File: src/rtl/cbw_pkg.sv
// Shared types and default geometry for the camera write path.
// The SDRAM controller and VGA read side import the same defaults.
package cbw_pkg;

   typedef enum logic [1:0] {IDLE, REQ, XFER} state_t;

   localparam int PIX_W         = 16;       // RGB565
   localparam int DEF_BURST     = 8;        // words per SDRAM write burst
   localparam int DEF_FRAME_PIX = 307200;   // 640x480
   localparam int DEF_ADDR_W    = 22;       // SDRAM word address width

endpackage

File: src/rtl/cbw_fifo.sv
// Single-clock first-word-fall-through pixel FIFO with flush.
// A push while full is still taken when the same cycle pops; a flush
// empties the FIFO and, if pushing, leaves the new word as sole entry.
module cbw_fifo
   import cbw_pkg::*;
#(
   parameter int DEPTH = 16,
   parameter int W     = PIX_W
) (
   input  logic                     CLK,
   input  logic                     RSTn,
   input  logic                     flush,
   input  logic                     push,
   input  logic [W-1:0]             din,
   input  logic                     pop,
   output logic [W-1:0]             dout,
   output logic [$clog2(DEPTH):0]   level,
   output logic                     drop
);

   localparam int PW = $clog2(DEPTH);
   localparam int LW = PW + 1;

   logic [W-1:0]  mem [DEPTH];
   logic [PW-1:0] wptr, rptr;
   logic          full, empty, do_push, do_pop;

   assign full    = (level == LW'(DEPTH));
   assign empty   = (level == '0);
   assign do_pop  = pop && !empty && !flush;
   assign do_push = push && (flush || !full || do_pop);
   assign drop    = push && !do_push;

   // Head is shown combinationally; an empty FIFO presents zero
   assign dout = empty ? '0 : mem[rptr];

   // Storage write; a flushing push lands in slot 0
   always_ff @(posedge CLK) begin
      if (do_push)
         mem[flush ? '0 : wptr] <= din;
   end

   // Pointers and occupancy
   always_ff @(posedge CLK or negedge RSTn) begin
      if (!RSTn) begin
         wptr  <= '0;
         rptr  <= '0;
         level <= '0;
      end else if (flush) begin
         rptr  <= '0;
         wptr  <= do_push ? PW'(1) : '0;
         level <= do_push ? LW'(1) : '0;
      end else begin
         if (do_push) wptr <= wptr + 1'b1;
         if (do_pop)  rptr <= rptr + 1'b1;
         level <= level + LW'(do_push) - LW'(do_pop);
      end
   end

endmodule

File: src/rtl/cmos_burst_writer.sv
// Camera pixel to SDRAM burst writer: buffers RGB565 pixels, requests
// fixed-length write bursts at frame-relative addresses, wraps per frame.
module cmos_burst_writer
   import cbw_pkg::*;
#(
   parameter int                BURST      = DEF_BURST,
   parameter int                FIFO_DEPTH = 16,
   parameter int                ADDR_W     = DEF_ADDR_W,
   parameter logic [ADDR_W-1:0] BASE_ADDR  = '0,
   parameter int                FRAME_PIX  = DEF_FRAME_PIX
) (
   input  logic                        CLK,
   input  logic                        RSTn,
   input  logic                        pix_valid,
   input  logic [PIX_W-1:0]            pix_data,
   input  logic                        pix_sof,
   output logic                        wr_req,
   output logic [ADDR_W-1:0]           wr_addr,
   input  logic                        wr_ack,
   input  logic                        wr_rd,
   output logic [PIX_W-1:0]            wr_data,
   output logic                        frame_done,
   output logic                        ovf,
   output logic [$clog2(FIFO_DEPTH):0] fifo_level
);

   localparam int                LW        = $clog2(FIFO_DEPTH) + 1;
   localparam int                BW        = $clog2(BURST) + 1;
   localparam logic [ADDR_W-1:0] BURST_A   = ADDR_W'(BURST);
   localparam logic [ADDR_W-1:0] FRAME_END = BASE_ADDR + ADDR_W'(FRAME_PIX);

   state_t            state, state_nx;
   logic [ADDR_W-1:0] addr_cnt, addr_nx;
   logic [BW-1:0]     beat_cnt, beat_nx;
   logic              sof_pend, sof_pend_nx, frame_done_nx;
   logic              sof, flush, pop, burst_end, drop;

   // A new frame outside a transfer restarts buffering; inside a transfer
   // it is deferred so the granted burst still completes intact.
   assign sof       = pix_valid && pix_sof;
   assign flush     = sof && (state != XFER);
   assign pop       = (state == XFER) && wr_rd && (beat_cnt < BW'(BURST));
   assign burst_end = pop && (beat_cnt == BW'(BURST - 1));

   assign wr_req  = (state == REQ);
   assign wr_addr = addr_cnt;

   cbw_fifo #(.DEPTH(FIFO_DEPTH), .W(PIX_W)) u_fifo (
      .CLK   (CLK),
      .RSTn  (RSTn),
      .flush (flush),
      .push  (pix_valid),
      .din   (pix_data),
      .pop   (pop),
      .dout  (wr_data),
      .level (fifo_level),
      .drop  (drop)
   );

   // Next-state, beat counting and burst-end address update
   always_comb begin
      state_nx      = state;
      addr_nx       = addr_cnt;
      beat_nx       = beat_cnt;
      sof_pend_nx   = sof_pend;
      frame_done_nx = 1'b0;
      case (state)
         IDLE: begin
            if (flush) begin
               addr_nx     = BASE_ADDR;
               sof_pend_nx = 1'b0;
            end else if (fifo_level >= LW'(BURST)) begin
               state_nx = REQ;
            end
         end
         REQ: begin
            // sof wins over a same-cycle ack: the request is withdrawn
            if (flush) begin
               addr_nx     = BASE_ADDR;
               sof_pend_nx = 1'b0;
               state_nx    = IDLE;
            end else if (wr_ack) begin
               state_nx = XFER;
               beat_nx  = '0;
            end
         end
         XFER: begin
            if (sof) sof_pend_nx = 1'b1;
            if (pop) beat_nx = beat_cnt + 1'b1;
            if (burst_end) begin
               state_nx = IDLE;
               // an sof landing on the final beat counts as pending too
               if (sof_pend || sof) begin
                  addr_nx     = BASE_ADDR;
                  sof_pend_nx = 1'b0;
               end else if (addr_cnt + BURST_A == FRAME_END) begin
                  addr_nx       = BASE_ADDR;
                  frame_done_nx = 1'b1;
               end else begin
                  addr_nx = addr_cnt + BURST_A;
               end
            end
         end
         default: state_nx = IDLE;
      endcase
   end

   // State, counters and sticky overflow
   always_ff @(posedge CLK or negedge RSTn) begin
      if (!RSTn) begin
         state      <= IDLE;
         addr_cnt   <= BASE_ADDR;
         beat_cnt   <= '0;
         sof_pend   <= 1'b0;
         frame_done <= 1'b0;
         ovf        <= 1'b0;
      end else begin
         state      <= state_nx;
         addr_cnt   <= addr_nx;
         beat_cnt   <= beat_nx;
         sof_pend   <= sof_pend_nx;
         frame_done <= frame_done_nx;
         ovf        <= ovf | drop;
      end
   end

endmodule

File: config.mk
export PLATFORM = asap7
export DESIGN_NAME = cmos_burst_writer
export DESIGN_NICKNAME = d
export VERILOG_FILES = /design/src/rtl/cbw_pkg.sv /design/src/rtl/cbw_fifo.sv /design/src/rtl/cmos_burst_writer.sv
export SDC_FILE = /design/constraint.sdc
export NUM_CORES = 1
export LEC_CHECK = 0
export ABC_AREA = 1
export BUFFER_PORTS_ARGS = -buffer_cell BUFx4_ASAP7_75t_R
export CAP_MARGIN = 15
export CORE_ASPECT_RATIO = 0.6
export CORE_UTILIZATION = 35
export CORNER = TC
export DETAILED_ROUTE_END_ITERATION = 12
export PLACE_DENSITY = 0.54
export SYNTH_ARGS = -nofsm -noshare
export SYNTH_HDL_FRONTEND = slang
export SYNTH_SLANG_ARGS = --single-unit
File: constraint.sdc
# times in ps, capacitances in fF
create_clock -name CLK -period 850 [get_ports CLK]
set_input_delay 127.5 -clock CLK [delete_from_list [all_inputs] [get_ports CLK]]
set_output_delay 127.5 -clock CLK [all_outputs]
set_load 2 [all_outputs]
Word-level counts from Yosys, hierarchy flattened
Memory sizes are Yosys's and may differ from the RTL's.
Index checks and enable logic that the tools add are counted.
{"block": "totals", "n_memories": 1, "ramBits": 256, "regBits": 44, "elab_cells": 95, "in_bits": 22, "out_inout_bits": 46}
{"name": "u_fifo.mem", "words": 16, "width": 16, "read_ports": 1, "rd_clocked_by_memory_dff": 0, "wr": 1, "line_no": "cbw_fifo.sv:24", "source": "logic [W-1:0] mem [DEPTH];"}
{"block": "op_classes", "order_cmp": 2, "mux": 35, "add_sub_neg": 6, "bitwise": 1, "n_reduce_logical": 27, "n_eq_ne": 14}
{"operator": "two-way mux 22 bit", "n": 4}
{"operator": "case mux 22 bit (2 select lines)", "n": 1}
{"operator": "two-way mux 4 bit", "n": 8}
{"operator": "adder 22 x 4 -> 22 bit (second input constant)", "n": 1}
{"operator": "== test 22 x 19 -> 1 bit (second input constant)", "n": 1}
{"operator": "two-way mux 16 bit", "n": 1}
{"operator": "adder 4 x 1 -> 4 bit (second input constant)", "n": 3}
{"operator": "two-way mux 1 bit", "n": 12}
{"operator": "inequality test 2 bit (second input constant)", "n": 6}
{"operator": "two-way mux 2 bit", "n": 5}
{"operator": "logical AND 1 bit", "n": 9}
{"operator": "case mux 4 bit (2 select lines)", "n": 1}
{"operator": "AND reduction 4 bit", "n": 2}
{"operator": "nonzero test 2 bit", "n": 4}
{"operator": "case mux 2 bit (3 select lines)", "n": 1}
{"operator": "adder 5 x 1 -> 5 bit", "n": 1}
{"operator": "== test 5 bit (second input constant)", "n": 1}
{"operator": "greater-or-equal comparator 5 x 4 -> 1 bit (second input constant)", "n": 1}
{"operator": "logical NOT 5 bit", "n": 1}
{"operator": "two-way mux 5 bit", "n": 1}
{"operator": "subtractor 5 x 1 -> 5 bit", "n": 1}
{"operator": "== test 4 x 3 -> 1 bit (second input constant)", "n": 1}
{"operator": "logical NOT 1 bit", "n": 4}
{"operator": "< comparator 4 bit (second input constant)", "n": 1}
{"operator": "11 further kinds", "n": 14}

Logic depth before layout (Yosys ltp)
Gate-level depths: netlist of run 1.
{"block": "depth", "word_depth": 10, "depth_mapped": 13, "depth_no_buf": 12}

By module
From an unflattened synthesis of run 1, not the netlist that was laid out.
{"block": "unflattened", "hier_cells": 1645, "hier_area_um2": 218.015}
{"mod": "cbw_fifo", "seq_area_each_um2": 79.578, "area_per_inst_um2": 190.371, "n_inst": 1, "cells_each": 1449}
{"mod": "cmos_burst_writer", "seq_area_each_um2": 10.614, "area_per_inst_um2": 27.644, "n_inst": 1, "cells_each": 196}

Least setup slack after synthesis of run 1
OpenSTA, ideal clock, no wires.
{"block": "synth_path", "path_kind": "input port to flip-flop", "start": "input pix_valid", "end": "register u_fifo.level[4]", "setup_ps": 18.8, "cell_stages": 9, "t_arrival_ps": 395.4, "n_path_buf": 0, "path_slack_ps": 435.8, "cell_sequence": "AND2x2 NAND2x2 AND3x1 AOI21x1 NAND2x1 FAx1 NAND2x1 OA21x2 OA21x2"}
{"block": "synth_via", "elab_chain_len": 9}
{"element": "start, declared", "line_no": "cmos_burst_writer.sv:14", "source": "input logic pix_valid,"}
{"element": "logical AND 1 bit", "line_no": "cmos_burst_writer.sv:40", "source": "assign sof = pix_valid && pix_sof;"}
{"element": "logical AND 1 bit", "line_no": "cmos_burst_writer.sv:41", "source": "assign flush = sof && (state != XFER);"}
{"element": "logical NOT 1 bit", "line_no": "cbw_fifo.sv:30", "source": "assign do_pop = pop && !empty && !flush;"}
{"element": "logical AND 1 bit", "line_no": "cbw_fifo.sv:30"}
{"element": "logical OR 1 bit", "line_no": "cbw_fifo.sv:31", "source": "assign do_push = push && (flush || !full || do_pop);"}
{"element": "logical AND 1 bit", "line_no": "cbw_fifo.sv:31"}
{"element": "adder 5 x 1 -> 5 bit", "line_no": "cbw_fifo.sv:56", "source": "level <= level + LW'(do_push) - LW'(do_pop);"}
{"element": "subtractor 5 x 1 -> 5 bit", "line_no": "cbw_fifo.sv:56"}
{"element": "two-way mux 5 bit (*)", "line_no": "cbw_fifo.sv:49", "source": "end else if (flush) begin"}
{"element": "end signal, assigned", "line_no": "cbw_fifo.sv:52", "source": "level <= do_push ? LW'(1) : '0;"}
{"element": "end signal, assigned", "line_no": "cbw_fifo.sv:56"}
{"element": "end, declared", "line_no": "cbw_fifo.sv:17", "source": "output logic [$clog2(DEPTH):0] level,"}
Mark *: on every way between the ends. The rest lies on a longest branch, timed or not.
A chain may end at the register's enable or synchronous reset.

Worst setup path in the final report of run 1
{"block": "layout_path", "start": "register u_fifo.rptr[0]", "end": "output wr_data[5]"}
{"block": "layout_via", "elab_chain_len": 2}
{"element": "start, declared", "line_no": "cbw_fifo.sv:25", "source": "logic [PW-1:0] wptr, rptr;"}
{"element": "start signal, assigned", "line_no": "cbw_fifo.sv:55", "source": "if (do_pop) rptr <= rptr + 1'b1;"}
{"element": "memory read (16 x 16 bit)"}
{"element": "two-way mux 16 bit", "line_no": "cbw_fifo.sv:35", "source": "assign dout = empty ? '0 : mem[rptr];"}
{"element": "end, declared", "line_no": "cmos_burst_writer.sv:21", "source": "output logic [PIX_W-1:0] wr_data,"}
No other way between the ends.

==> results of run 1 <==
[logic make-up (layout without fill, tap and decap cells)]
group	after synthesis	after routing	share of synthesized area, %
AOI/OAI and AO/OA	627	627	30.6
and+or+nand+nor	394	394	17.4
DFF	297	297	42.8
buffers and inverters	222	204	8.05
xor gates and xnor gates	14	14	1.06
other	2	44	0.0415
adders and majority gates	1	1	0.0968
[where the power goes]
part,internal (mW),leakage (nW),switching (mW),total [mW]
clock network,0.151,10.2,0.158,0.309
logic,0.450,101,0.401,0.851
registers,0.754,64.6,0.133,0.887
total,1.36,176,0.691,2.05
[layout make-up]
type,count,area [um2]
inverters,97,4.36
tie cells,44,1.92
fillers,2795,378
repair buffers,77,7.67
multi-input cells,1036,104
clock buffers,23,5.90
well taps,176,5.13
clock inverters,7,1.21
flip-flops and latches,297,90.2
[critical path: stages (launching register included)]
cell and delay (ps):
DFFASRHQNx1 78, BUFx3 71, INVx2 49, BUFx3 56, AO21x1 58, AO221x1 33, AOI21x1 22, BUFx4 38
[cells in the final DEF, fill, tap and decap left out, types with 2 or more instances in the layout]
cell type	netlist	final
NAND2x2	7	7
BUFx4	0	64
BUFx8	0	3
BUFx4f	5	2
OA21x2	7	7
AO22x1	2	2
AO21x1	263	263
DFFHQNx1	256	256
BUFx16f	0	14
NOR2x1	211	211
NAND3x1	5	5
OAI21x1	101	101
AND3x4	2	2
AND2x2	18	18
NOR2x2	13	13
TIELOx1	1	3
NOR3x1	3	3
INVx2	2	4
TIEHIx1	1	41
OR3x1	49	49
NAND2x1	75	75
DFFASRHQNx1	41	41
AO221x1	32	32
INVx3	2	5
BUFx2	76	3
XOR2x2	14	14
OA211x2	64	64
AOI21x1	31	31
AND3x1	7	7
BUFx3	16	13
AO21x2	125	125
INVx1	93	91
[per-stage QoR]
stage          util [%]  power [mW]  worst slack [ps]  hold slack, ps
4_1_cts            36.8        2.05               148            53.8
6_report           36.8        2.05               137            52.0
2_1_floorplan         -        1.63               436            56.9
5_1_grt            36.8        2.11               134            50.0
3_5_place_dp       35.6        1.75               247            59.6
3_3_place_gp       35.6        1.75               252            59.2
[per-layer routing]
| layer | share of wire [%] | GRT usage, % | vias to the layer above |
|---|---|---|---|
| M3 | 39 | 14.0 | 759 |
| M6 | 0 | 0 | 0 |
| M2 | 50 | 25.3 | 8254 |
| M7 | 0 | 0 | - |
| M1 | - | - | 5266 |
| M5 | 2.0 | 1.22 | 0 |
| M4 | 8.6 | 2.17 | 80 |
[path summary, 6_finish.rpt]
| check | to | slack (ps) |
|---|---|---|
| max | wr_data[5] | 137 |
| min | wr_addr[11] | 52 |
| max reg2reg | u_fifo.mem[3][12] | 323 |
| min reg2reg | beat_cnt[1] | 58 |
| max in group asynchronous | wr_addr[17] | 758 |
| min in group CLK | beat_cnt[1] | 58 |
[flip-flops by register name (all words and copies together) (netlist names), 2 cells and up]
register and flops:
beat_cnt 4, state 2, u_fifo.level 5, u_fifo.mem 256
u_fifo.rptr 4, u_fifo.wptr 4, wr_addr 19
==> results.yml, run 1 <==
synthesis:
  syn_avg_cell_area_um2: 0.135
  ys_ff_latch: 297
  netlist_area_um2: 211
  yosys_warnings: 1
  ys_types: 38
  yosysSeqAreaShare_pct: 42.8
  ys.flop_type: "DFFHQNx1"
  synth_top_cells_by_count: "AO21x1 (263), DFFHQNx1 (256), NOR2x1 (211)"
  synth_area_leader_cell: "DFFHQNx1"
  synth.most_common_cell: "AO21x1"
  synth-async-reset-ratio_pct: 13.8
  synth_cells: 1557
  synth_top_area_share_pct: 35.4
  synth_top_cells_by_area: "DFFHQNx1 (35%), AO21x1 (11%), NOR2x1 (8.7%), DFFASRHQNx1 (7.4%), AO21x2 (6.0%)"
clock_network:
  cts_num_sinks: 297
  cts_made_buffers: 17
  clk-insertion-delay-late_ps: 90
  holdBufCountCts: 0
  cts_resized: 0
  cts_setup_buffers: 0
  clk_path_buf_depth: 3
  h-tree-depth: 1
  root_buffer: "BUFx8"
  cts.clk_slew.worst_paths_ps: 19
  cts_tree: "done"
routing:
  wl_per_cell_um: 2.98
  firstDrtPassIters: 4
  wl_m2_um: 2620
  via_count: 14359
  dr_wl_m4_um: 449
  drc: 0
  drtIter0Drc: 399
  wl_um: 5240
  ant_nets: 0
  m3_length_um: 2060
  post_drt_via_cell_ratio: 8.17
setup_path:
  startpoint_type: "register"
  endpoint_kind: "output pin"
  startpoint: "u_fifo.rptr[0]"
  path_max_fanout: 57
  crit_required_ps: 723
  r2r_start: "state[1]"
  rr_worst_depth: 11
  worstPathArrival_ps: 586
  critPathKind: "reg -> out"
global_route:
  grt_pass1_vias: 12097
  grt.total_usage_pct: 8.69
  overflow: 0
  grt_pass1_wl_um: 7580
  grt_start_max_net_pins: 69
sta:
  rsz0062_at_grt: "no"
  finalClockSkew_ps: 10.2
  min_period_ps: 713
  slew_headroom_pct: 15.9
  tightest_slew_ps: 269
  finalCritPeriodShare_pct: 83.9
  finalSetupViolCount: 0
  clock.fmax_mhz: 1400
  finalHoldViolCount: 0
  finalMaxSlewViolations: 0
  tns_ps: 0
placed_design:
  place_area_um2: 213
  portBuffers: 64
  dp_hpwl_um: 3260
  gp_congestion: 0.547
  placed_cells: 1727
job:
  maxCapViolations: 0
die:
  die_w_um: 33.7
  die_area_um2: 708
  start_util_pct: 35.3
  dieHeight_um: 21.0
  core_um2: 598
  ios: 68
  std_cell_rows: 70
layout:
  areaGrowthSynthToFinish_pct: 4.33
  stdcell_area_um2: 220
  antenna_cells: 0
  nets: 1593
  final_cells: 1757
  layout-drive-gt1-share_pct: 23.1
power_and_ir_drop:
  vdd_ir_drop_max_uv: 2720
  power.leakage_nw: 176
  pwr_density_cell_mw_per_mm2: 9300
outcome:
  outcome: "complete, no violations"
hold_path:
  hp-class: "in -> async"
Power figures use the tool's default switching activity.
==> run 2: changes to the inputs <==
- ABC_AREA: 1 -> 0
- PLACE_DENSITY: 0.54 -> 0.56
- clock period: 850 -> 630 ps (I/O delays scaled with it)
==> run 2 against run 1 <==
Final cell count rose by 8.5%. Synthesized cell count rose by 9.6%. Count of clock-buffer cells in the layout rose by 2. Critical path type unchanged. Sequential power rose by 38%. First-iteration DRC count fell by 8.5%. Sequential share of layout area fell by 1.0 points. Die area rose by 0.80%. Flip-flop and latch count did not move.
==> results.yml, run 2 <==
synthesis:
  netlist_area_um2: 213
  yosys_warnings: 1
  ys_types: 36
  synth_cells: 1707
  synth_top_area_share_pct: 35.1
  synth.most_common_cell: "DFFHQNx1"
  yosysSeqAreaShare_pct: 42.4
  syn_avg_cell_area_um2: 0.125
  ys.flop_type: "DFFHQNx1"
  synth_top_cells_by_area: "DFFHQNx1 (35%), NAND2x1 (9.6%), AO21x1 (8.0%), DFFASRHQNx1 (7.3%), NOR2x1 (7.3%)"
  synth_area_leader_cell: "DFFHQNx1"
  synth_top_cells_by_count: "DFFHQNx1 (256), NAND2x1 (234), AO21x1 (194)"
  ys_ff_latch: 297
  synth-async-reset-ratio_pct: 13.8
clock_network:
  cts.clk_slew.worst_paths_ps: 18
  clk-insertion-delay-late_ps: 91
  cts_made_buffers: 17
  holdBufCountCts: 0
  h-tree-depth: 1
  cts_setup_buffers: 0
  cts_resized: 0
  clk_path_buf_depth: 3
  cts_num_sinks: 297
  cts_tree: "done"
  root_buffer: "BUFx8"
sta:
  finalCritPeriodShare_pct: 89.3
  finalClockSkew_ps: 12.3
  tns_ps: 0
  finalSetupViolCount: 0
  clock.fmax_mhz: 1780
  finalHoldViolCount: 0
  finalMaxSlewViolations: 0
  rsz0062_at_grt: "no"
  slew_headroom_pct: 20.6
  min_period_ps: 563
  tightest_slew_ps: 254
setup_path:
  crit_required_ps: 536
  worstPathArrival_ps: 468
  startpoint_type: "register"
  endpoint_kind: "output pin"
  path_max_fanout: 64
  critPathKind: "reg -> out"
hold_path:
  hp-class: "in -> async"
die:
  dieHeight_um: 21.1
  die_w_um: 33.8
  core_um2: 600
  die_area_um2: 714
  std_cell_rows: 70
  ios: 68
  start_util_pct: 35.5
placed_design:
  place_area_um2: 219
  gp_congestion: 0.544
  dp_hpwl_um: 2850
  portBuffers: 64
routing:
  wl_um: 4790
  via_count: 14519
  firstDrtPassIters: 4
  wl_per_cell_um: 2.51
  post_drt_via_cell_ratio: 7.62
  drtIter0Drc: 365
  ant_nets: 0
  drc: 0
global_route:
  grt_pass1_vias: 12507
  grt_start_max_net_pins: 76
  grt_pass1_wl_um: 7180
  grt.total_usage_pct: 7.84
  overflow: 0
power_and_ir_drop:
  vdd_ir_drop_max_uv: 3710
  pwr_density_cell_mw_per_mm2: 12700
  power.leakage_nw: 188
  finalPower_mw: 2.86
layout:
  multiInputGateArea_um2: 104
  stdcell_area_um2: 226
  layout-drive-gt1-share_pct: 24.5
  antenna_cells: 0
  final_util_pct: 37.6
  final_cell_mix: "DFFHQNx1 (256), NAND2x1 (234), AO21x1 (194)"
  areaGrowthSynthToFinish_pct: 6.10
  largest_register: "u_fifo.mem"
  layout.area.seq_um2: 90.2
  nets: 1742
  fill_cells: 2906
  final_common_cell: "DFFHQNx1"
  largest_reg_flops: 256
job:
  maxCapViolations: 0
outcome:
  outcome: "complete, no violations"
[run 2: cell types whose count changed after synthesis, moves of 34 or more]
| cell | previous run | this run |
|---|---|---|
| NAND2x1 | 75 | 234 |
| AO21x2 | 125 | 0 |
| OA21x2 | 7 | 123 |
| OAI21x1 | 101 | 4 |
| INVx1 | 93 | 176 |
| AO21x1 | 263 | 194 |
| OA211x2 | 64 | 132 |
| BUFx2 | 76 | 137 |
| AND3x1 | 7 | 52 |
| NOR2x1 | 211 | 177 |
[run 2: worst paths after layout]
check / from / to / slack (ps) / depth (start not counted)
worst max-delay path: u_fifo.rptr[1] / wr_data[7] / 67 / 6
worst min-delay path: RSTn / u_fifo.level[1] / 16 / 1
worst max register to register: state[1] / u_fifo.mem[2][10] / 192 / 7
worst min register to register: sof_pend / sof_pend / 62 / 1
max in group asynchronous: RSTn / wr_addr[18] / 567 / 1
min in group CLK: pix_valid / ovf / 35 / 2
[run 2: final cells by class]
class                   count  share of cell area [%]
flip-flops and latches    297                    40.0
inverters                 176                    3.42
well taps                 176                    2.27
tie cells                  44                   0.852
repair buffers             91                    4.04
clock buffers              25                    2.82
multi-input cells        1092                    46.3
clock inverters             5                   0.355
[run 2: power breakdown]
group / total, mW / switching (mW) / internal, mW
Sequential: 1.22 / 0.211 / 1.01
Clock: 0.425 / 0.207 / 0.218
Combinational: 1.21 / 0.514 / 0.701
[run 2: cells by family after synthesis]
logic type / Yosys count / share of synthesized area (%)
XOR/XNOR: 10 / 0.761
AO/OA/AOI/OAI: 472 / 22.8
flip-flops: 297 / 42.4
AND/OR/NAND/NOR: 609 / 25.4
adder cells (fa/ha/maj): 1 / 0.0959
other: 2 / 0.0411
buffers and inverters: 316 / 8.46
[run 2: routing by layer]
layer / vias to the layer above / wire length [um] / global-route usage, % / part of all wire [%]
M3: 615 / 2010 / 13.7 / 42
M2: 8203 / 2370 / 22.3 / 49
M4: 73 / 311 / 1.42 / 6.5
M6: 0 / 0 / 0 / 0
M1: 5628 / - / - / -
M7: - / 0 / 0 / 0
M5: 0 / 94 / 1.08 / 2.0
[run 2: metrics by stage]
step	hold WS [ps]	worst slack (ps)	std cells
floorplan	58.3	242	1749
global placement	60.9	174	1876
finish	16.3	67.5	1906
detailed placement	61.8	168	1876
global route	14.5	65.7	1906
CTS	17.7	83.2	1906
[run 2: worst max-delay path, cell delays in order, from the launching register on]
cell	delay, ps
DFFASRHQNx1	64
INVx2	72
OA211x2	93
OR3x1	38
AND3x1	21
OA21x2	24
BUFx4	28
==> run 3: changes to the inputs <==
- CORE_MARGIN: not set -> 0.75
- CORE_UTILIZATION: 35 -> 56
- PLACE_DENSITY: 0.56 -> 0.8
==> run 3 against run 2 <==
The run now ends with slew limit, setup timing unresolved. Sequential power hardly changed. Non-clock buffer count is 5 lower. Worst hold slack better by 4.9 ps. Count of clock-buffer cells in the layout is 4 lower.
==> results.yml, run 3 (synthesized netlist as in run 2, its figures left out) <==
outcome:
  outcome: "complete, but fails checks"
  failed_checks: "slew limit, setup timing"
job:
  maxCapViolations: 0
global_route:
  grt_start_max_net_pins: 193
  m2_usage_pct: 30.1
  m3_usage_pct: 20.2
  overflow: 0
  grt_use_m4_pct: 1.75
  gr-max-usage-layer: "M2"
  grt.total_usage_pct: 11.0
  grt_pass1_wl_um: 6400
  grt_pass1_vias: 12584
placed_design:
  portBuffers: 64
  placed_cells: 1833
  place_area_um2: 217
  dp_hpwl_um: 2430
  gp_congestion: 0.567
routing:
  m3_length_um: 1840
  dr_wl_m4_um: 507
  firstDrtPassIters: 4
  wl_um: 4140
  drtIter0Drc: 411
  wl_m2_um: 1700
  via_count: 14593
  ant_nets: 0
  post_drt_via_cell_ratio: 7.85
  drc: 0
  wl_per_cell_um: 2.23
die:
  start_util_pct: 57.1
  die_w_um: 26.7
  core_um2: 373
  ios: 68
  dieHeight_um: 16.6
  std_cell_rows: 55
  die_area_um2: 443
setup_path:
  cp-endpoint: "wr_data[6]"
  path_max_fanout: 192
  regToRegSetupSlack_ps: 202
  r2r_start: "wr_addr[3]"
  startpoint_type: "register"
  startpoint: "u_fifo.rptr[0]"
  crit_required_ps: 536
  endpoint_kind: "output pin"
  critPathKind: "reg -> out"
  reg2reg_to: "wr_addr[13]"
  rr_worst_depth: 6
  worstPathArrival_ps: 565
power_and_ir_drop:
  finalPower_mw: 2.83
  power.leakage_nw: 186
  pwr_density_cell_mw_per_mm2: 12600
  vdd_ir_drop_max_uv: 5380
sta:
  hold_ws_ps: 21.2
  tightest_slew_ps: 495
  finalSetupViolCount: 8
  finalMaxSlewViolations: 145
  min_period_ps: 660
  finalClockSkew_ps: 9.10
  finalCritPeriodShare_pct: 105
  finalHoldViolCount: 0
  slew_headroom_pct: -54.8
  rsz0062_at_grt: "no"
  clock.fmax_mhz: 1520
  layout_setup_ws_ps: -29.7
clock_network:
  cts_tree: "done"
  holdBufCountCts: 0
  clk_path_buf_depth: 3
  cts_resized: 0
  h-tree-depth: 1
  cts_setup_buffers: 0
  cts_num_sinks: 297
  cts.clk_slew.worst_paths_ps: 17
  clk-insertion-delay-late_ps: 87
  root_buffer: "BUFx8"
  cts_made_buffers: 16
layout:
  areaGrowthSynthToFinish_pct: 5.07
  nets: 1736
  largest_register: "u_fifo.mem"
  stdcell_area_um2: 224
  final_cells: 1860
  largest_reg_flops: 256
  final_common_cell: "DFFHQNx1"
  layout-drive-gt1-share_pct: 24.2
  final_cell_mix: "DFFHQNx1 (256), NAND2x1 (234), AO21x1 (194)"
  antenna_cells: 0
  final_util_pct: 60.0
hold_path:
  hp-class: "in -> async"
run 3: changes by cell type in the layout (fill, tap and decap cells not counted), sizes merged:
cell,change
BUF,-9
INV,+1
run 3: power by group:
group	switching (mW)	internal (mW)	total (mW)
logic	0.507	0.708	1.22
registers	0.211	1.01	1.22
clock network	0.196	0.195	0.391
run 3: critical path, stage by stage, from the launching register on:
cell	delay (ps)
DFFASRHQNx1	72
BUFx24	41
OA211x2	110
OR3x1	32
AND3x1	20
OA21x2	24
BUFx4	27
run 3: final cells by class:
type | count | area (um2)
tie | 44 | 1.92
inverter | 176 | 7.71
timing repair buffer | 86 | 8.81
clock inverter | 6 | 0.744
sequential | 297 | 90.2
tap | 138 | 4.02
fill | 1890 | 149
clock buffer | 21 | 5.67
multi-input combinational | 1092 | 104
run 3: metrics by stage:
step           TNS [ps]  worst slack [ps]
3_5_place_dp          0               185
6_report           -155             -29.7
2_1_floorplan         0               242
3_3_place_gp          0               189
4_1_cts               0               105
5_1_grt               0              49.8
run 3: how the worst min path moves through the flow:
stage	startpoint	to	slack (ps)	depth (start not counted)
3_5_place_dp	sof_pend	sof_pend	64	1
3_3_place_gp	sof_pend	sof_pend	63	1
6_report	RSTn	ovf	21	1
5_1_grt	RSTn	u_fifo.level[3]	22	1
2_1_floorplan	sof_pend	sof_pend	58	1
4_1_cts	RSTn	u_fifo.level[3]	24	1
run 3: layer usage:
layer  vias up  part of all wire, %
M4          87                   12
M5           0                  2.2
M1        5615                    -
M7           -                    0
M3         920                   44
M2        7971                   41
M6           0                    0
